This run uses the ASAP7 PDK with modified .lib files. The gates' delay, capacitance and power values were changed, so the results differ from those of the original ASAP7. The other PDK files (.lef, .gds, wire RC) are unchanged.

**config.mk**
```make
export PLATFORM = asap7
export DESIGN_NAME = butterfly_addsub
export DESIGN_NICKNAME = d
export VERILOG_FILES = /design/src/rtl/butterfly_addsub.sv
export SDC_FILE = /design/constraint.sdc
export NUM_CORES = 1
export LEC_CHECK = 0
export ABC_AREA = 1
export ABC_CLOCK_PERIOD_IN_PS = 800
export BUFFER_PORTS_ARGS = -buffer_cell BUFx2_ASAP7_75t_R
export CAP_MARGIN = 40
export CORE_MARGIN = 3
export CORE_UTILIZATION = 58
export CORNER = WC
export CTS_CLUSTER_SIZE = 16
export DETAILED_ROUTE_END_ITERATION = 7
export GPL_TIMING_DRIVEN = 0
export HOLD_SLACK_MARGIN = 3.0
export MAX_ROUTING_LAYER = M5
export PLACE_DENSITY = 0.82
export SLEW_MARGIN = 25
export SYNTH_ARGS = -nofsm -noshare
export SYNTH_HDL_FRONTEND = slang
export SYNTH_SLANG_ARGS = --single-unit
export WC_NLDM_LIB_FILES = /design/modified/asap7sc7p5t_AO_RVT_SS_nldm_211120.lib /design/modified/asap7sc7p5t_INVBUF_RVT_SS_nldm_220122.lib /design/modified/asap7sc7p5t_OA_RVT_SS_nldm_211120.lib /design/modified/asap7sc7p5t_SIMPLE_RVT_SS_nldm_211120.lib /design/modified/asap7sc7p5t_SEQ_RVT_SS_nldm_220123.lib
```
**constraint.sdc**
```tcl
# times in ps, capacitances in fF
create_clock -name clk -period 800 [get_ports clk]
set_clock_uncertainty 10 [all_clocks]
set_input_delay 0 -clock clk [delete_from_list [all_inputs] [get_ports clk]]
set_output_delay 0 -clock clk [all_outputs]
set_load 1 [all_outputs]
```
**src/rtl/butterfly_addsub.sv**
```systemverilog
// Radix-2 butterfly add/subtract stage: pairs an upper sample with the twiddle
// product from the multiplier stage and produces a+z / a-z with saturate or halve.
module butterfly_addsub #(
    parameter int datalength = 8,
    parameter bit SCALE      = 1'b0
) (
    input  logic                         clk,
    input  logic                         rst,
    input  logic                         EN,
    input  logic signed [datalength-1:0] a,
    input  logic signed [datalength-1:0] z,
    input  logic                         ready_product,
    output logic                         cycle_finish,
    input  logic                         ack,
    output logic signed [datalength-1:0] x_sum,
    output logic signed [datalength-1:0] x_diff,
    output logic                         valid_out,
    output logic                         ovf
);
    localparam int W = datalength;

    typedef enum logic [1:0] {
        IDLE      = 2'd0,
        WAIT_PROD = 2'd1,
        CALC      = 2'd2,
        OUTPUT    = 2'd3
    } state_t;

    state_t              state_r;
    logic signed [W-1:0] a_r;
    logic signed [W-1:0] z_r;
    logic        [W:0]   sum_s;
    logic        [W:0]   diff_s;

    // Reduce a W+1-bit result to W bits: halve (floor) when scaling, else clamp.
    function automatic logic [W-1:0] fit_result(input logic [W:0] v);
        logic [W:0] halved;
        halved = {v[W], v[W:1]};
        if (SCALE) begin
            fit_result = halved[W-1:0];
        end else if (v[W] != v[W-1]) begin
            fit_result = v[W] ? {1'b1, {(W-1){1'b0}}} : {1'b0, {(W-1){1'b1}}};
        end else begin
            fit_result = v[W-1:0];
        end
    endfunction

    // A W+1-bit result needs clamping when its top two bits disagree.
    function automatic logic needs_sat(input logic [W:0] v);
        needs_sat = (!SCALE) && (v[W] != v[W-1]);
    endfunction

    // Sign-extended sum and difference of the latched operands.
    always_comb begin
        sum_s  = {a_r[W-1], a_r} + {z_r[W-1], z_r};
        diff_s = {a_r[W-1], a_r} - {z_r[W-1], z_r};
    end

    // Handshake sequencer with registered results and sticky overflow.
    always_ff @(posedge clk or posedge rst) begin
        if (rst) begin
            state_r      <= IDLE;
            a_r          <= {W{1'b0}};
            z_r          <= {W{1'b0}};
            x_sum        <= {W{1'b0}};
            x_diff       <= {W{1'b0}};
            valid_out    <= 1'b0;
            cycle_finish <= 1'b0;
            ovf          <= 1'b0;
        end else begin
            case (state_r)
                IDLE: begin
                    if (EN) begin
                        a_r     <= a;
                        state_r <= WAIT_PROD;
                    end
                end
                WAIT_PROD: begin
                    if (ready_product) begin
                        z_r          <= z;
                        cycle_finish <= 1'b1;
                        state_r      <= CALC;
                    end
                end
                CALC: begin
                    cycle_finish <= 1'b0;
                    x_sum        <= fit_result(sum_s);
                    x_diff       <= fit_result(diff_s);
                    ovf          <= ovf | needs_sat(sum_s) | needs_sat(diff_s);
                    valid_out    <= 1'b1;
                    state_r      <= OUTPUT;
                end
                OUTPUT: begin
                    if (ack) begin
                        valid_out <= 1'b0;
                        state_r   <= IDLE;
                    end
                end
                default: begin
                    cycle_finish <= 1'b0;
                    valid_out    <= 1'b0;
                    state_r      <= IDLE;
                end
            endcase
        end
    end
endmodule

```
**asap7_excerpts/config.mk**
```make
# Excerpt of asap7/config.mk
# The design's config.mk overrides what is set with ?=.
export DONT_USE_CELLS          = *x1p*_ASAP7* *xp*_ASAP7*
export DONT_USE_CELLS          += SDF* ICG*
export PLACE_DENSITY ?= 0.60
export MIN_ROUTING_LAYER       ?= M2
export MIN_CLK_ROUTING_LAYER   ?= M4
export MAX_ROUTING_LAYER       ?= M7
```
**asap7_excerpts/tech.lef**
```lef
# Excerpt of asap7/lef/asap7_tech_1x_201209.lef
LAYER M2
  TYPE ROUTING ;
  DIRECTION HORIZONTAL ;
  WIDTH 0.018 ;
  PITCH 0.045 0.036 ;
END M2
LAYER M3
  TYPE ROUTING ;
  DIRECTION VERTICAL ;
  PITCH 0.036 ;
  WIDTH 0.018 ;
END M3
LAYER M4
  TYPE ROUTING ;
  DIRECTION HORIZONTAL ;
  PITCH 0.048 ;
  WIDTH 0.024 ;
END M4
LAYER M5
  TYPE ROUTING ;
  DIRECTION VERTICAL ;
  PITCH 0.048 ;
  WIDTH 0.024 ;
END M5
LAYER M6
  TYPE ROUTING ;
  DIRECTION HORIZONTAL ;
  PITCH 0.064 ;
  WIDTH 0.032 ;
END M6
LAYER M7
  TYPE ROUTING ;
  DIRECTION VERTICAL ;
  PITCH 0.064 ;
  WIDTH 0.032 ;
  TYPE ROUTING ;
  DIRECTION VERTICAL ;
END M7
# Excerpt of asap7/lef/asap7sc7p5t_28_R_1x_220121a.lef
SITE asap7sc7p5t
  CLASS CORE ;
  SIZE 0.054 BY 0.270 ;
END asap7sc7p5t
```
**asap7_excerpts/setRC.tcl**
```tcl
# Excerpt of asap7/setRC.tcl
# kohm/um and fF/um, for estimates until the routed wires are extracted.
set_layer_rc -layer M2 -resistance 4.62311E-02 -capacitance 1.84542E-01
set_layer_rc -layer M3 -resistance 3.63251E-02 -capacitance 1.53955E-01
set_layer_rc -layer M4 -resistance 2.03083E-02 -capacitance 1.89434E-01
set_layer_rc -layer M5 -resistance 1.93005E-02 -capacitance 1.71593E-01
set_layer_rc -layer M6 -resistance 1.18619E-02 -capacitance 1.76146E-01
set_layer_rc -layer M7 -resistance 1.25311E-02 -capacitance 1.47030E-01
set_wire_rc -signal -resistance 3.23151E-02 -capacitance 1.73323E-01
set_wire_rc -clock -resistance 5.13971E-02 -capacitance 1.44549E-01
```
**asap7_excerpts/modified/cells.lib**
```liberty
/* modified .lib (not the original values) */
/* Excerpt of the modified library that the flow read. It holds, for a selection of cell families,
   the type with the most total area after synthesis (run 1). It also covers part of the worst setup
   path after layout (run 1). Delay tables are given for some arcs of that path, cut to the rows and
   columns near its slews and loads. Where several tables fit an arc's edges, the slowest sets its
   delay; tables that set no delay on this path are left out. Further tables are examples, with
   their first few index points only. Units and nominal conditions, the same in each file, are given
   once. Everything else is left out. */
/* /design/modified/asap7sc7p5t_AO_RVT_SS_nldm_211120.lib (modified) */
library (asap7sc7p5t_AO_RVT_SS_nldm_211120) {
  delay_model : table_lookup;
  capacitive_load_unit (1,ff);
  leakage_power_unit : "1pW";
  time_unit : "1ps";
  voltage_unit : "1V";
  input_threshold_pct_fall : 50;
  input_threshold_pct_rise : 50;
  nom_voltage : 0.63;
  output_threshold_pct_fall : 50;
  output_threshold_pct_rise : 50;
  slew_lower_threshold_pct_fall : 10;
  slew_lower_threshold_pct_rise : 10;
  slew_upper_threshold_pct_fall : 90;
  slew_upper_threshold_pct_rise : 90;
  lu_table_template (delay_template_7x7_x1) {
    variable_1 : input_net_transition;
    variable_2 : total_output_net_capacitance;
  }
  power_lut_template (power_template_7x7_x1) {
    variable_1 : input_transition_time;
    variable_2 : total_output_net_capacitance;
  }
  cell (AOI21x1_ASAP7_75t_R) {
    area : 0.11664;
    leakage_power () {
      value : 1103.35;
    }
    pin (Y) {
      direction : output;
      function : "(!A1 * !B) + (!A2 * !B)";
      timing () {
        related_pin : "B";
        timing_sense : negative_unate;
        timing_type : combinational;
        when : "(A1 * !A2)";
        cell_rise (delay_template_7x7_x1) {
          index_1 ("10, 20, 40, 80");
          index_2 ("0.36, 0.72");
          values ( \
            "10.1046, 11.8695", \
            "12.2878, 14.025", \
            "15.4155, 17.7083", \
            "19.2856, 22.3928" \
          );
        }
      }
      internal_power () {
        related_pin : "B";
        when : "(!A1 * !A2)";
        rise_power (power_template_7x7_x1) {
          index_1 ("5, 10, 20");
          index_2 ("0.36, 0.72");
          values ( \
            "0.250815, 0.253886", \
            "0.246493, 0.248121", \
            "0.241504, 0.243107" \
          );
        }
      }
    }
    pin (A1) {
      direction : input;
      capacitance : 1.10151;
    }
    pin (A2) {
      direction : input;
      capacitance : 0.947327;
    }
    pin (B) {
      direction : input;
      capacitance : 1.14099;
    }
  }
}
/* /design/modified/asap7sc7p5t_INVBUF_RVT_SS_nldm_220122.lib (modified) */
library (asap7sc7p5t_INVBUF_RVT_SS_nldm_211120) {
  lu_table_template (delay_template_7x7_x1) {
    variable_1 : input_net_transition;
    variable_2 : total_output_net_capacitance;
  }
  cell (BUFx2_ASAP7_75t_R) {
    area : 0.0729;
    leakage_power () {
      value : 886.373;
    }
    pin (Y) {
      direction : output;
      function : "A";
    }
    pin (A) {
      direction : input;
      capacitance : 0.420395;
    }
  }
  cell (BUFx3_ASAP7_75t_R) {
    area : 0.08748;
    pin (Y) {
      direction : output;
      function : "A";
      timing () {
        related_pin : "A";
        timing_sense : positive_unate;
        timing_type : combinational;
        cell_fall (delay_template_7x7_x1) {
          index_1 ("40, 80, 160");
          index_2 ("2.88, 5.76, 11.52");
          values ( \
            "41.2114, 47.0003, 57.1968", \
            "52.347, 58.3894, 68.8137", \
            "66.8334, 73.4556, 84.1558" \
          );
        }
      }
    }
    pin (A) {
      direction : input;
      capacitance : 0.487797;
    }
  }
  cell (INVx1_ASAP7_75t_R) {
    area : 0.04374;
    leakage_power () {
      value : 615.227;
    }
    pin (Y) {
      direction : output;
      function : "!A";
      timing () {
        related_pin : "A";
        timing_sense : negative_unate;
        timing_type : combinational;
        cell_rise (delay_template_7x7_x1) {
          index_1 ("20, 40, 80");
          index_2 ("0.72, 1.44, 2.88, 5.76");
          values ( \
            "12.3201, 16.2233, 23.7456, 38.6398", \
            "16.3358, 21.7292, 29.8937, 44.8309", \
            "21.6512, 29.1612, 40.4384, 57.1362" \
          );
        }
      }
    }
    pin (A) {
      direction : input;
      capacitance : 0.607704;
    }
  }
}
/* /design/modified/asap7sc7p5t_OA_RVT_SS_nldm_211120.lib (modified) */
library (asap7sc7p5t_OA_RVT_SS_nldm_211120) {
  lu_table_template (delay_template_7x7_x1) {
    variable_1 : input_net_transition;
    variable_2 : total_output_net_capacitance;
  }
  cell (OA21x2_ASAP7_75t_R) {
    area : 0.10206;
    pin (Y) {
      direction : output;
      function : "(A1 * B) + (A2 * B)";
      timing () {
        related_pin : "A2";
        timing_sense : positive_unate;
        timing_type : combinational;
        cell_fall (delay_template_7x7_x1) {
          index_1 ("40, 80");
          index_2 ("1.44, 2.88, 5.76");
          values ( \
            "58.9905, 65.6867, 76.4093", \
            "72.1735, 79.1213, 90.4679" \
          );
        }
      }
    }
    pin (A1) {
      direction : input;
      capacitance : 0.589956;
    }
    pin (A2) {
      direction : input;
      capacitance : 0.624363;
    }
    pin (B) {
      direction : input;
      capacitance : 0.611349;
    }
  }
  cell (OAI21x1_ASAP7_75t_R) {
    area : 0.11664;
    leakage_power () {
      value : 973.697;
    }
    pin (Y) {
      direction : output;
      function : "(!A1 * !A2) + (!B)";
    }
    pin (A1) {
      direction : input;
      capacitance : 1.18248;
    }
    pin (A2) {
      direction : input;
      capacitance : 1.00552;
    }
    pin (B) {
      direction : input;
      capacitance : 1.34269;
    }
  }
}
/* /design/modified/asap7sc7p5t_SIMPLE_RVT_SS_nldm_211120.lib (modified) */
library (asap7sc7p5t_SIMPLE_RVT_SS_nldm_211120) {
  lu_table_template (delay_template_7x7_x1) {
    variable_1 : input_net_transition;
    variable_2 : total_output_net_capacitance;
  }
  power_lut_template (power_template_7x7_x1) {
    variable_1 : input_transition_time;
    variable_2 : total_output_net_capacitance;
  }
  cell (AND3x1_ASAP7_75t_R) {
    area : 0.08748;
    leakage_power () {
      value : 814.212;
    }
    pin (Y) {
      direction : output;
      function : "(A * B * C)";
      timing () {
        related_pin : "A";
        timing_sense : positive_unate;
        timing_type : combinational;
        cell_rise (delay_template_7x7_x1) {
          index_1 ("5, 10, 20");
          index_2 ("0.72, 1.44");
          values ( \
            "35.9229, 42.4578", \
            "37.2789, 43.7753", \
            "40.3871, 46.9026" \
          );
        }
      }
    }
    pin (A) {
      direction : input;
      capacitance : 0.477341;
    }
    pin (B) {
      direction : input;
      capacitance : 0.444686;
    }
    pin (C) {
      direction : input;
      capacitance : 0.443998;
    }
  }
  cell (FAx1_ASAP7_75t_R) {
    area : 0.20412;
    leakage_power () {
      value : 1781.92;
    }
    pin (CON) {
      direction : output;
      function : "(!A * !B) + (!A * !CI) + (!B * !CI)";
      timing () {
        related_pin : "CI";
        timing_sense : negative_unate;
        timing_type : combinational;
        when : "(!A * B)";
        cell_rise (delay_template_7x7_x1) {
          index_1 ("10, 20");
          index_2 ("1.44, 2.88, 5.76, 11.52");
          values ( \
            "50.863, 75.1805, 123.58, 219.789", \
            "54.4129, 78.8526, 127.197, 223.419" \
          );
        }
      }
    }
    pin (SN) {
      direction : output;
      function : "(A * B * !CI) + (A * !B * CI) + (!A * B * CI) + (!A * !B * !CI)";
    }
    pin (A) {
      direction : input;
      capacitance : 1.81593;
    }
    pin (B) {
      direction : input;
      capacitance : 1.98695;
    }
    pin (CI) {
      direction : input;
      capacitance : 1.50779;
    }
  }
  cell (NAND2x1_ASAP7_75t_R) {
    area : 0.08748;
    leakage_power () {
      value : 530.348;
    }
    pin (Y) {
      direction : output;
      function : "(!A) + (!B)";
      timing () {
        related_pin : "A";
        timing_sense : negative_unate;
        timing_type : combinational;
        cell_rise (delay_template_7x7_x1) {
          index_1 ("5, 10, 20");
          index_2 ("0.72, 1.44");
          values ( \
            "19.1722, 25.2514", \
            "21.2781, 27.4095", \
            "25.8092, 31.9034" \
          );
        }
      }
    }
    pin (A) {
      direction : input;
      capacitance : 1.06363;
    }
    pin (B) {
      direction : input;
      capacitance : 1.06311;
    }
  }
  cell (NOR2x1_ASAP7_75t_R) {
    area : 0.08748;
    leakage_power () {
      value : 892.67;
    }
    pin (Y) {
      direction : output;
      function : "(!A * !B)";
      timing () {
        related_pin : "A";
        timing_sense : negative_unate;
        timing_type : combinational;
        cell_fall (delay_template_7x7_x1) {
          index_1 ("20, 40, 80");
          index_2 ("0.72, 1.44");
          values ( \
            "15.4912, 18.795", \
            "21.0562, 25.227", \
            "28.9982, 34.6038" \
          );
        }
      }
      internal_power () {
        related_pin : "B";
        rise_power (power_template_7x7_x1) {
          index_1 ("5, 10");
          index_2 ("0.72, 1.44, 2.88");
          values ( \
            "0.166529, 0.168952, 0.170283", \
            "0.162064, 0.164971, 0.167403" \
          );
        }
      }
    }
    pin (A) {
      direction : input;
      capacitance : 1.05303;
    }
    pin (B) {
      direction : input;
      capacitance : 1.07033;
    }
  }
  cell (OR2x2_ASAP7_75t_R) {
    area : 0.08748;
    leakage_power () {
      value : 787.441;
    }
    pin (Y) {
      direction : output;
      function : "(A) + (B)";
      timing () {
        related_pin : "A";
        timing_sense : positive_unate;
        timing_type : combinational;
        cell_rise (delay_template_7x7_x1) {
          index_1 ("5, 10");
          index_2 ("1.44, 2.88");
          values ( \
            "19.3484, 23.2841", \
            "20.7451, 24.6771" \
          );
        }
      }
    }
    pin (A) {
      direction : input;
      capacitance : 0.458843;
    }
    pin (B) {
      direction : input;
      capacitance : 0.472216;
    }
  }
  cell (TIEHIx1_ASAP7_75t_R) {
    area : 0.04374;
    leakage_power () {
      value : 0.993098;
    }
    pin (H) {
      direction : output;
      function : "1";
    }
  }
  cell (XNOR2x1_ASAP7_75t_R) {
    area : 0.17496;
    pin (Y) {
      direction : output;
      function : "(A * B) + (!A * !B)";
      timing () {
        related_pin : "A";
        timing_sense : positive_unate;
        timing_type : combinational;
        when : "B";
        cell_fall (delay_template_7x7_x1) {
          index_1 ("20, 40");
          index_2 ("2.88, 5.76");
          values ( \
            "39.3645, 51.2761", \
            "45.3752, 57.463" \
          );
        }
      }
    }
    pin (A) {
      direction : input;
      capacitance : 1.49062;
    }
    pin (B) {
      direction : input;
      capacitance : 1.50005;
    }
  }
  cell (XNOR2x2_ASAP7_75t_R) {
    area : 0.16038;
    leakage_power () {
      value : 2230.37;
    }
    pin (Y) {
      direction : output;
      function : "(A * B) + (!A * !B)";
    }
    pin (A) {
      direction : input;
      capacitance : 0.965344;
    }
    pin (B) {
      direction : input;
      capacitance : 0.918906;
    }
  }
}
/* /design/modified/asap7sc7p5t_SEQ_RVT_SS_nldm_220123.lib (modified) */
library (asap7sc7p5t_SEQ_RVT_SS_nldm_220123) {
  lu_table_template (delay_template_7x7) {
    variable_1 : input_net_transition;
    variable_2 : total_output_net_capacitance;
  }
  power_lut_template (passive_power_template_7x1) {
    variable_1 : input_transition_time;
  }
  cell (DFFASRHQNx1_ASAP7_75t_R) {
    area : 0.37908;
    leakage_power () {
      value : 2562.81;
    }
    pin (QN) {
      direction : output;
      function : "IQN";
      timing () {
        related_pin : "CLK";
        timing_sense : non_unate;
        timing_type : rising_edge;
        cell_fall (delay_template_7x7) {
          index_1 ("40, 80");
          index_2 ("0.72, 1.44");
          values ( \
            "117.836, 129.71", \
            "131.826, 143.746" \
          );
        }
      }
    }
    pin (CLK) {
      direction : input;
      capacitance : 0.399263;
      internal_power () {
        when : "(!D * !RESETN * !SETN * !QN)";
        rise_power (passive_power_template_7x1) {
          index_1 ("5, 10, 20");
          values ( \
            "0.165569, 0.164343, 0.162401" \
          );
        }
      }
    }
    pin (D) {
      direction : input;
      capacitance : 0.485586;
    }
    pin (RESETN) {
      direction : input;
      capacitance : 0.647703;
    }
    pin (SETN) {
      direction : input;
      capacitance : 0.944297;
    }
    ff (IQN,IQNN) {
      clear : "!SETN";
      clocked_on : "CLK";
      next_state : "!D";
      preset : "!RESETN";
    }
  }
}
```
Results with the modified .lib:
* Yosys cells after proc, flatten, opt, wreduce, memory -nomap -nowiden
Index checks and enable logic that the tools add are counted.
** Storage, ports and cells
- Output and inout port bits :: 19
- Logic and storage cells :: 40
- Bits of input ports :: 21
- Bits in registers :: 37
** Cells by class
- Bitwise operators :: 2
- Muxes and demuxes :: 12
- Reduce and logical (&&, ||, !) cells :: 8
- Eq/ne operators :: 8
- Add/sub/neg operators :: 2
** Operator list (number)
- $mux 8 :: 4
- $add 8x8->9 :: 1
- $sub 8x8->9 :: 1
- $pmux 2 s4 :: 1
- $reduce_and 2->1 :: 4
- $mux 2 :: 3
- $ne 2x2->1 const B :: 3
- $eq 2x2->1 const B :: 2
- $pmux 1 s2 :: 2
- $reduce_bool 2->1 :: 2
- $reduce_and 3->1 :: 1
- $eq 2x1->1 const B :: 1
- $logic_not 2->1 :: 1
- $mux 1 :: 2
- $ne 1x1->1 :: 2
- $or 1x1->1 :: 2

* Depth between registers and ports, before layout
Gate-level depths: netlist (run 1).
- Word-level depth :: 4
- Depth in mapped cells :: 16

* Worst setup path after synthesis (run 1)
No wires, ideal clock.
- Path kind :: reg-to-reg
- Start point :: register a_r[4]
- End point :: register x_diff[2]
- Data required time :: 744.5 ps
- Clock period less this slack :: 722.6 ps
- Stages on the path, launching flop included :: 15
- Slack :: 77.4 ps
- Data arrival time :: 667.1 ps
- Path through :: DFFASRHQNx1 BUFx4f XNOR2x1 INVx1 NOR2x1 AOI21x1 INVx1 AOI21x1 INVx1 AO21x1 FAx1 INVx1 NOR2x1 OA21x2 AOI21x1
** Between the ends
- Cells in the longest elaborated chain, start to end :: 3
- Elaborated cells on any way between the ends :: 4
- Those cells by class :: 1 x add/sub; 1 x eq/ne; 2 x mux
** RTL lines
- from (decl) :: RTL line 30 : logic signed [W-1:0] a_r;
- from (signal assigned) :: RTL line 63 : a_r <= {W{1'b0}};
- $sub 8x8->9 (*) :: RTL line 56 : diff_s = {a_r[W-1], a_r} - {z_r[W-1], z_r};
- $mux 8 or $ne 1x1->1 (tied branches) :: RTL line 42, 41
- $mux 8 (*) :: RTL line 41 : end else if (v[W] != v[W-1]) begin
- to (signal assigned) :: RTL line 66 : x_diff <= {W{1'b0}};
- to (signal assigned) :: RTL line 88 : x_diff <= fit_result(diff_s);
- to (decl) :: RTL line 16 : output logic signed [datalength-1:0] x_diff,
Mark *: on every way between the ends. The rest lies on a longest branch, timed or not.
A chain may end at the register's enable or synchronous reset.

* Worst setup path after layout (run 1)
- Start point :: register z_r[4]
- End point :: register x_diff[2]
** Between the ends
- Cells in the longest elaborated chain, start to end :: 3
- Elaborated cells on any way between the ends :: 4
- Those cells by class :: 1 x add/sub; 1 x eq/ne; 2 x mux
** RTL lines
- from (decl) :: RTL line 31 : logic signed [W-1:0] z_r;
- from (signal assigned) :: RTL line 64 : z_r <= {W{1'b0}};
- from (signal assigned) :: RTL line 80 : z_r <= z;
- $sub 8x8->9 (*) :: RTL line 56
- $mux 8 or $ne 1x1->1 (tied branches) :: RTL line 42, 41
- $mux 8 (*) :: RTL line 41
Marks and branches as above.

* Cells and area after synthesis (run 1), for the excerpt's cell types
** Instances and area
- DFFASRHQNx1 :: number 37, total area 14.026 sq um
- NOR2x1 :: number 49, total area 4.287 sq um
- AOI21x1 :: number 35, total area 4.082 sq um
- INVx1 :: number 69, total area 3.018 sq um
- NAND2x1 :: number 15, total area 1.312 sq um
- OAI21x1 :: number 9, total area 1.050 sq um
- FAx1 :: number 4, total area 0.816 sq um
- BUFx2 :: number 11, total area 0.802 sq um
- XNOR2x2 :: number 5, total area 0.802 sq um
- OR2x2 :: number 7, total area 0.612 sq um
- AND3x1 :: number 3, total area 0.262 sq um
- BUFx3 :: number 3, total area 0.262 sq um
- OA21x2 :: number 2, total area 0.204 sq um
- XNOR2x1 :: number 1, total area 0.175 sq um
- TIEHIx1 :: number 1, total area 0.044 sq um
- other types (11) :: number 45, total area 5.263 sq um
- all cells :: number 296, total area 37.019 sq um

* Slew, load and delay along the final worst setup path (run 1)
Loads are pin plus wire capacitance. Wire resistance can move a delay away from a plain table lookup.
** Launch
- Path kind :: reg-to-reg
- Clock arrival at the launching flip-flop :: 74.5 ps
** Arc by arc
- DFFASRHQNx1 :: pins CLK to QN, edge in and out rise to fall, wire delay to the input 0.0 ps, slew at the input 46.6 ps, fanout 1, load 0.77 fF, cell delay 120.9 ps
- BUFx3 :: pins A to Y, edge in and out fall to fall, wire delay to the input 0.1 ps, slew at the input 44.3 ps, fanout 5, load 5.61 fF, cell delay 47.7 ps
- XNOR2x1 :: pins A to Y, edge in and out fall to fall, wire delay to the input 0.5 ps, slew at the input 27.7 ps, fanout 6, load 5.60 fF, cell delay 52.7 ps
- INVx1 :: pins A to Y, edge in and out fall to rise, wire delay to the input 0.4 ps, slew at the input 60.8 ps, fanout 2, load 2.10 fF, cell delay 30.1 ps
- NOR2x1 :: pins A to Y, edge in and out rise to fall, wire delay to the input 0.1 ps, slew at the input 37.3 ps, fanout 1, load 1.15 fF, cell delay 22.7 ps
- AOI21x1 :: pins A1 to Y, edge in and out fall to rise, wire delay to the input 0.1 ps, slew at the input 21.7 ps, fanout 2, load 1.79 fF, cell delay 18.4 ps
- INVx1 :: pins A to Y, edge in and out rise to fall, wire delay to the input 0.1 ps, slew at the input 26.9 ps, fanout 2, load 2.20 fF, cell delay 18.8 ps
- AOI21x1 :: pins A2 to Y, edge in and out fall to rise, wire delay to the input 0.2 ps, slew at the input 23.1 ps, fanout 1, load 0.69 fF, cell delay 13.8 ps
- INVx1 :: pins A to Y, edge in and out rise to fall, wire delay to the input 0.1 ps, slew at the input 19.6 ps, fanout 1, load 0.58 fF, cell delay 10.0 ps
- AO21x1 :: pins A1 to Y, edge in and out fall to fall, wire delay to the input 0.0 ps, slew at the input 9.1 ps, fanout 1, load 1.76 fF, cell delay 26.7 ps
- FAx1 :: pins CI to CON, edge in and out fall to rise, wire delay to the input 0.3 ps, slew at the input 18.7 ps, fanout 4, load 4.40 fF, cell delay 103.6 ps
- FAx1 :: pins CON to SN, edge in and out rise to fall, wire delay to the input 0.0 ps, slew at the input 210.3 ps, fanout 1, load 0.53 fF, cell delay 56.6 ps
- BUFx3 :: pins A to Y, edge in and out fall to fall, wire delay to the input 0.0 ps, slew at the input 74.9 ps, fanout 3, load 2.88 fF, cell delay 50.8 ps
- INVx1 :: pins A to Y, edge in and out fall to rise, wire delay to the input 0.5 ps, slew at the input 20.3 ps, fanout 2, load 1.74 fF, cell delay 17.8 ps
- NOR2x1 :: pins B to Y, edge in and out rise to fall, wire delay to the input 0.1 ps, slew at the input 24.6 ps, fanout 7, load 6.71 fF, cell delay 41.1 ps
- OA21x2 :: pins A2 to Y, edge in and out fall to fall, wire delay to the input 1.4 ps, slew at the input 72.7 ps, fanout 1, load 1.20 fF, cell delay 68.6 ps
- AOI21x1 :: pins B to Y, edge in and out fall to rise, wire delay to the input 0.1 ps, slew at the input 23.0 ps, fanout 1, load 0.65 fF, cell delay 14.2 ps
** End of the path
- Data arrival time :: 792.9 ps
- Data required time :: 833.1 ps
- Slack :: 40.2 ps

Results with the modified .lib:
==> run metrics, run 1 <==
DP HPWL ~580 um; clock sinks 37; CTS tree done; syn avg cell area between 0.1 and 0.15 um2; Crit Path Max Fanout 7; final cell area excluding filler cells around 50 um2; critical path endpoint category flip-flop; normalized max-slew margin 0.343; worst r2r dst x_diff[2]; xor and xnor area share after synthesis 0.0481; Critical Path Stages 15; Die Ht roughly 14 um; RSZ-0062 raised after global routing no; mapped cell area 37.0 um2; area fraction in compound gates after synthesis 0.224; Crit path top cell by count INVx1; adder-cell share of the synthesized area 0.0221; DR WL/cell roughly 1.5 um; unique cell type count in the Yosys netlist 26; First DRT Iteration DRCs 49; Synth area leaders DFFASRHQNx1 (38%), NOR2x1 (12%), AOI21x1 (11%), INVx1 (8.2%), AO21x1 (4.3%); Synth warnings 1; fin. max-slew vios 0; first-pass GRT wire length around 1200 um; die width 14.0 um; floorplan row count 28; CTS root buffer BUFx2; IO Count 40; status finished clean; placed cell areas 43.3 um2; sequential cell area fraction in the yosys report 0.379; critical path's top delay family buffers and inverters; final setup fails 0; share of layout cells above drive strength 1 0.363; gpl congestion about 0.57; Worst Path Buf+Inv 6; total CTS buffers 5; synthesized flop and latch total 37; Final min period 760 ps; largest family of logic cells by synthesized area compound AO/OA/AOI/OAI gates; htree depth 2; CP startpoint z_r[4]; Final period util 0.950; Residual DRC 0; Layout area overhead 32.5%; setup TNS 0 ps; via-per-instance ratio approximately 5.4; Max Cap Viol 0; end point of the critical path x_diff[2]; Final Hold Vio Count 0; total number of vias 2,732; Max Root-Sink Buffers 2; Synth area leader DFFASRHQNx1; Initial Utilization 0.617; reg-to-reg slack, setup 40 ps; Routed Antenna Nets 0; Post-Route Utilization 0.817; worst path arrival time ~800 ps; kind of critical path reg -> reg; Hold/Removal Path Class in -> reg; Placeable Area 60.0 um2; DR pass1 iterations 6; r2r worst-path depth 15; largest net degree at the start of global routing 20; Synth Flop Type DFFASRHQNx1; Startpoint Class flip-flop; Placed Cells approximately 430; worst skew pair latency 75 ps; Hold Path Origin ack; Post-Synthesis Cells 296; Routed WL 742 um; Layout Cells excl Fill 505; gr usage total 0.0626; Worst Path Required 833 ps; Port Buffers 39; fmax 1.32 GHz; Simple-Gate Fraction of Synth Area 0.199; gr ovfl total 0; Critical Path Max Stage Delay 160 ps; post-synth top area share 0.379; Final #Nets 474; # diodes 0; Layout fillers 302; Post-CTS Resized 0; R2R Path Start z_r[4]; Cell Chain, Critical Path BUFx3 > XNOR2x1 > INVx1 > NOR2x1 > AOI21x1 > INVx1 > AOI21x1 > INVx1 > AO21x1 > FAx1 > BUFx3 > INVx1 > NOR2x1 > OA21x2 > AOI21x1; Die ar. 196 um2; slowest CP cell FAx1; number of global-route vias before repair around 2,700; Worst-path clk slew 47 ps; Least-Margin Pin Slew ~210 ps; Async SR Flop Fraction 1.00
==> layer usage <==
metal  global-route usage  routed length [um]  vias up
M5                 0.0177                  39        0
M2                 0.0916                 249     1434
M1                      -                   -     1143
M6                      -                   0        0
M3                  0.104                 379      122
M4                 0.0194                  74       33
M7                      -                   0        -
==> how the worst min path moves through the flow <==
stage / end / slack, ps / cells past startpoint
final: valid_out / 10 / 6
after global routing: valid_out / 8 / 6
after CTS: valid_out / 6 / 6
after detailed placement: x_diff[7] / 10 / 2
after global placement: z_r[4] / 13 / 2
after floorplan: z_r[3] / -12 / 1
==> synth_stat cells, types with 3 or more instances <==
| cell type | count |
|---|---|
| DFFASRHQNx1 | 37 |
| BUFx3 | 3 |
| FAx1 | 4 |
| NOR2x2 | 3 |
| AOI21x1 | 35 |
| AOI22x1 | 4 |
| AND3x1 | 3 |
| INVx1 | 69 |
| AO21x1 | 18 |
| BUFx4f | 3 |
| NAND2x1 | 15 |
| OAI21x1 | 9 |
| OR2x2 | 7 |
| NOR2x1 | 49 |
| XOR2x2 | 5 |
| BUFx2 | 11 |
| XNOR2x2 | 5 |
| OR3x1 | 4 |
==> final cells by class <==
type                    instances  area, um2  area share
inverters                      71       3.15      0.0642
tie cells                      37       1.62      0.0330
repair buffers                110       8.24       0.168
clock buffers                   7      0.554      0.0113
plain buffers                  18       1.56      0.0318
flip-flops and latches         37       14.0       0.286
well taps                      56       1.63      0.0333
multi-input cells             169       18.3       0.372
==> logic make-up after synthesis <==
kind of cell | after synthesis
AND/OR/NAND/NOR | 82
flip-flops | 37
XOR/XNOR | 11
AO/OA/AOI/OAI | 72
buffers and inverters | 89
adder cells (fa/ha/maj) | 4
other | 1
==> registers in the layout (all words and copies together) (netlist names) <==
| register | count |
|---|---|
| z_r | 8 |
| a_r | 8 |
| ovf | 1 |
| state_r | 2 |
| x_diff | 8 |
| x_sum | 8 |
| valid_out | 1 |
| cycle_finish | 1 |
==> timing repair <==
| item | CTS | global route |
|---|---|---|
| setup buffers | 2 | 0 |
| hold buffers | 68 | 0 |
| hold endpoints to repair | 56 | 0 |
| endpoints found under the setup margin | 1 | 0 |
==> stage by stage <==
stage / setup WS, ps / hold slack, ps
after floorplan: 77.4 / -12.4
after global placement: -1.50 / 12.9
after detailed placement: -6.26 / 10.4
after CTS: 37.3 / 6.27
after global routing: 3.14 / 8.19
final: 40.2 / 9.62
==> worst min-delay path, cell delays in order <==
cell and delay [ps]:
BUFx2 19, BUFx2 23, BUFx2 26, NAND2x1 15
BUFx2 27, AO21x1 21
==> cells in the final DEF, fill, tap and decap left out, drive strengths merged <==
cell	instances
AOI22	4
AOI21	35
BUF	135
NAND2	15
AO21	18
OA21	2
DFFASRHQN	37
OR3	4
XOR2	5
AND2	1
TIEHI	37
AO211	2
NOR2	52
OR2	7
OAI21	9
AND3	3
FA	4
INV	71
XNOR2	6
AOI211	2
Power of run 1 is left out: the tool's default activity adds up to more than one toggle a clock period on the data nets, which glitch-free logic cannot reach.
==> run 2, diff against run 1 <==
ABC_CLOCK_PERIOD_IN_PS = 970   (was 800)
CORE_UTILIZATION = 63   (was 58)
PLACE_DENSITY = 0.88   (was 0.82)
clock period = 970 ps   (was 800 ps; I/O delays follow)
Results with the modified .lib:
==> run metrics, run 2 (synthesis results as in run 1) <==
status finished clean; Die ar. 187 um2 (-4.6%); r2r worst-path depth 15 (unchanged); total CTS buffers 5 (unchanged); total number of vias 2,793 (+2.2%); normalized max-slew margin 0.327 (-0.0160); via-per-instance ratio 5.53 (+2.2%); kind of critical path reg -> reg; Max Cap Viol 0 (unchanged); Crit Path Max Fanout 6 (-1); Layout fillers 220 (-27%); clock sinks 37 (unchanged); commonest non-fill, non-tap cell in the layout BUFx2; DR WL/cell 1.57 um (+6.6%); gr ovfl total 0 (unchanged); most frequent cells in the layout BUFx2 (126), INVx1 (68), NOR2x1 (49); M3 WL 423 um (+12%); Residual DRC 0 (unchanged); Routed WL 791 um (+6.6%); Detail Route M4 WL 89 um (+20%); Final #Nets 475 (+0.21%); gr usage total 0.0693 (+0.00673); DP HPWL 562 um (-2.4%); IO Count 40 (unchanged); CTS root buffer BUFx2; CTS tree done; Startpoint Class flip-flop; Final min period 788 ps (+28.1 ps); Die Ht 13.7 um (-2.3%); RSZ-0062 raised after global routing no; Max Root-Sink Buffers 2 (unchanged); number of global-route vias before repair 2,792 (+2.3%); Worst-path clk slew 52 ps (+6 ps); First DRT Iteration DRCs 70 (+43%); Initial Utilization 0.667 (+0.0501); CTS Hold Buffers Added 69 (+1.5%); Final Hold Vio Count 0 (unchanged); fin. max-slew vios 0 (unchanged); Setup Buffers After CTS 0 (-2); Hold/Removal Path Class in -> reg; floorplan row count 27 (-3.6%); Least-Margin Pin Slew 215 ps (+5.13 ps); Routed Antenna Nets 0 (unchanged); M2 WL 254 um (+2.0%); Post-CTS Resized 0 (unchanged); share of layout cells above drive strength 1 0.366 (+0.00282); setup TNS 0 ps (unchanged); critical path endpoint category flip-flop; fmax 1.27 GHz (-3.6%); worst skew pair latency 77 ps (+2 ps); Port Buffers 39 (unchanged); # diodes 0 (unchanged); final setup fails 0 (unchanged); worst path arrival time 825 ps (+32 ps); Layout area overhead 32.7%; Placeable Area 55.5 um2 (-7.5%); gpl congestion 0.582 (+2.6%); first-pass GRT wire length 1300 um (+5.9%); DR pass1 iterations 4 (-2); htree depth 2 (unchanged); Final period util 0.812 (-0.138); Hold Path Depth 6 (unchanged); die width 13.7 um (-2.3%); Worst Path Required 1007 ps (+174 ps); largest net degree at the start of global routing 20 (unchanged)
==> run 2: changes by cell type in the layout (fill, tap and decap cells not counted) <==
cell and change:
INVx2 +1, BUFx2 +2, BUFx4f +1, BUFx3 -2
==> run 2: metal layers <==
| layer | track usage | vias to the layer above | part of all wire |
|---|---|---|---|
| M2 | 0.100 | 1480 | 0.32 |
| M5 | 0.0116 | 0 | 0.030 |
| M4 | 0.0241 | 28 | 0.11 |
| M3 | 0.120 | 140 | 0.53 |
| M6 | - | 0 | 0 |
| M7 | - | - | 0 |
| M1 | - | 1145 | - |
==> run 2: area by class of cell <==
type / instances / area [um2] / share of cell area
clock inverters: 1 / 0.0583 / 0.00119
flip-flops and latches: 37 / 14.0 / 0.286
well taps: 54 / 1.57 / 0.0321
multi-input cells: 169 / 18.3 / 0.372
repair buffers: 111 / 8.28 / 0.169
plain buffers: 18 / 1.56 / 0.0318
inverters: 71 / 3.15 / 0.0641
tie cells: 37 / 1.62 / 0.0329
clock buffers: 7 / 0.598 / 0.0122
==> run 2: per-stage QoR <==
| step | worst slack, ps | util | cell area [um2] | hold WS (ps) | instances |
|---|---|---|---|---|---|
| finish | 182 | 0.885 | 49.1 | 10.1 | 505 |
| global route | 148 | 0.885 | 49.1 | 7.77 | 505 |
| CTS | 153 | 0.882 | 49.0 | 3.59 | 503 |
| detailed placement | 159 | 0.780 | 43.3 | 10.2 | 426 |
| global placement | 172 | 0.775 | 43.0 | 13.0 | 425 |
| floorplan | 247 | - | 38.6 | -12.4 | 332 |
==> run 2: path summary, 6_finish.rpt <==
check	from	to	slack [ps]
min in group asynchronous	rst	x_sum[4]	27
setup reg to reg	a_r[4]	x_diff[2]	182
hold reg to reg	x_diff[2]	x_diff[2]	86
setup / recovery	a_r[4]	x_diff[2]	182
max in group asynchronous	rst	z_r[3]	847
hold / removal	ack	valid_out	10
==> run 2: critical path: stages (launching register included) <==
cell and delay [ps]:
DFFASRHQNx1 125, BUFx4f 46, XNOR2x1 54, INVx1 31, NOR2x1 23, AOI21x1 19
INVx1 19, AOI21x1 14, INVx1 10, AO21x1 28, FAx1 195, BUFx2 61
NOR2x1 20, NOR2x1 39, OA21x2 49, AOI21x1 14
Power of run 2 is left out for the same reason.
==> run 3, diff against run 2 <==
ABC_AREA = 0   (was 1)
ABC_CLOCK_PERIOD_IN_PS = 741   (was 970)
CORE_UTILIZATION = 58   (was 63)
PLACE_DENSITY = 0.82   (was 0.88)
clock period = 741 ps   (was 970 ps; I/O delays follow)
Results with the modified .lib:
==> run metrics, run 3 <==
Least-Margin Pin Slew 223 ps (+7.06 ps); DR pass1 iterations 2 (-2); largest family of logic cells by synthesized area compound AO/OA/AOI/OAI gates; Synth warnings 1 (unchanged); Startpoint Class flip-flop; sequential cell area fraction in the yosys report 0.394 (+0.0154); Synth Flop Type DFFASRHQNx1; fmax 1.39 GHz (+9.3%); Post-Synthesis Cells 244 (-18%); Cell Chain, Critical Path BUFx12 > OA31x2 > OA31x2 > OAI21x1 > AOI221x1 > FAx1 > BUFx3 > BUFx3 > NAND2x1 > NAND2x1 > AND3x1 > AOI21x1; Die Ht 13.8 um (+1.2%); CTS tree done; Placed Cells 378 (-11%); Placeable Area 58.8 um2 (+5.9%); Detail Route M4 WL 77 um (-13%); Worst Path Buf+Inv 3 (-2); total number of vias 2,739 (-1.9%); # diodes 0 (unchanged); Hold Worst Slack 13.4 ps (+3.37 ps); xor and xnor area share after synthesis 0.0680 (+0.0200); Post-Route Utilization 0.831 (-0.0543); final setup fails 0 (unchanged); Die ar. 191 um2 (+2.4%); DP HPWL 559 um (-0.57%); Max Cap Viol 0 (unchanged); Final min period 721 ps (-67.1 ps); IO Count 40 (unchanged); number of global-route vias before repair 2,535 (-9.2%); Max Root-Sink Buffers 2 (unchanged); total CTS buffers 5 (unchanged); synthesized flop and latch total 37 (unchanged); kind of critical path reg -> reg; share of layout cells above drive strength 1 0.551 (+0.186); Layout area overhead 37.3%; Hold/Removal Path Class in -> reg; count leader, synth INVx1; first-pass GRT wire length 1260 um (-2.9%); gr usage total 0.0654 (-0.00388); Routed Antenna Nets 0 (unchanged); worst skew pair latency 79 ps (+3 ps); synth cell count leaders INVx1 (38), DFFASRHQNx1 (37), OA21x2 (29), NAND2x1 (17), OAI21x1 (13); critical path's top delay family compound AO/OA/AOI/OAI gates; die width 13.8 um (+1.2%); Seq. cell area 14.0 um2 (unchanged); adder-cell share of the synthesized area 0.0525 (+0.0304); post-synth top area share 0.394 (+0.0154); clock sinks 37 (unchanged); DR WL/cell 1.67 um (+6.8%); Routed WL 776 um (-1.9%); M2 WL 269 um (+5.9%); Port Buffers 39 (unchanged); status finished clean; Async SR Flop Fraction 1.00 (unchanged); Crit Path Max Fanout 5 (-1); Initial Utilization 0.605 (-0.0618); fin. max-slew vios 0 (unchanged); htree depth 2 (unchanged); worst path arrival time 755 ps (-70 ps); setup TNS 0 ps (unchanged); uppermost layer routed M5; normalized max-slew margin 0.305 (-0.0221); most frequent cells in the layout BUFx2 (112), DFFASRHQNx1 (37), TIEHIx1 (37); Synth area leaders DFFASRHQNx1 (39%), OA21x2 (8.3%), INVx1 (4.7%), XNOR2x2 (4.5%), OAI21x1 (4.3%); Worst-path clk slew 51 ps (about the same); gr ovfl total 0 (unchanged); largest net degree at the start of global routing 22 (+10%); gpl congestion 0.571 (-1.8%); slowest CP cell DFFASRHQNx1; Residual DRC 0 (unchanged); via-per-instance ratio 5.90 (+6.7%); Final Hold Vio Count 0 (unchanged); area fraction in compound gates after synthesis 0.264 (+0.0398); Layout fillers 264 (+20%); critical path endpoint category flip-flop; Critical Path Max Stage Delay 135 ps (-60 ps); mapped cell area 35.6 um2 (-3.9%); Worst Path Required 775 ps (-232 ps); First DRT Iteration DRCs 65 (-7.1%); syn avg cell area 0.146 um2 (+17%); Final #Nets 432 (-9.1%); Simple-Gate Fraction of Synth Area 0.112 (-0.0866); CTS root buffer BUFx2; M3 WL 394 um (-6.9%); floorplan row count 28 (+3.7%); Final period util 0.973 (+0.160); area of the multi-input gates 17.8 um2 (-2.5%); commonest non-fill, non-tap cell in the layout BUFx2; Layout Cells excl Fill 464 (-8.1%); Synth area leader DFFASRHQNx1; unique cell type count in the Yosys netlist 42 (+62%)
## run 3: worst reg2reg max path: cells and delay by family (launching register included)
kind                     cells  stage delay [ps]
AO/OA/AOI/OAI                5              192
AND/OR/NAND/NOR              3              114
adder cells (fa/ha/maj)      1              106
flip-flops                   1              135
buffers and inverters        3              130
## run 3: final cells by class
class | instances | area share
clock inverters | 1 | 0.00119
inverters | 39 | 0.0361
multi-input cells | 150 | 0.365
clock buffers | 7 | 0.0122
repair buffers | 120 | 0.189
tie cells | 37 | 0.0331
flip-flops and latches | 37 | 0.287
plain buffers | 17 | 0.0427
well taps | 56 | 0.0334
## run 3: cells by family (layout without fill, tap and decap cells)
group / count (synthesis) / after routing
AO/OA/AOI/OAI: 79 / 79
XOR/XNOR: 15 / 15
adder cells (fa/ha/maj): 12 / 12
buffers and inverters: 56 / 184
flip-flops: 37 / 37
other: 1 / 37
AND/OR/NAND/NOR: 44 / 44
## run 3: routing by layer
metal,global-route usage,vias to the layer above
M4,0.0216,26
M7,-,-
M5,0.0174,0
M2,0.0992,1477
M1,-,1086
M6,-,0
M3,0.105,150
## run 3: final timing paths
| check | start | slack, ps | cells past startpoint | end |
|---|---|---|---|---|
| worst max-delay path | z_r[2] | 20 | 12 | x_diff[1] |
| worst min-delay path | ack | 13 | 6 | state_r[0] |
| worst max register to register | z_r[2] | 20 | 12 | x_diff[1] |
| worst min register to register | x_diff[3] | 85 | 1 | x_diff[3] |
| max in group asynchronous | rst | 630 | 7 | x_sum[1] |
| min in group asynchronous | rst | 29 | 7 | x_sum[5] |
## run 3: timing repair
action / CTS / global route
pin swaps: 1 / 5
gates resized for setup: 3 / 1
setup buffers: 8 / 9
endpoints found under the setup margin: 14 / 11
hold buffers: 62 / 0
hold endpoints to repair: 56 / 0
## run 3: through the flow
stage                     instance area [um2]  setup slack (ps)
final                                    48.8              20.2
after global routing                     48.8             -4.60
after CTS                                48.0              2.91
after detailed placement                 42.1             -96.7
after global placement                   41.7             -86.3
after floorplan                          37.2             -5.47
Power of run 3 is left out for the same reason.
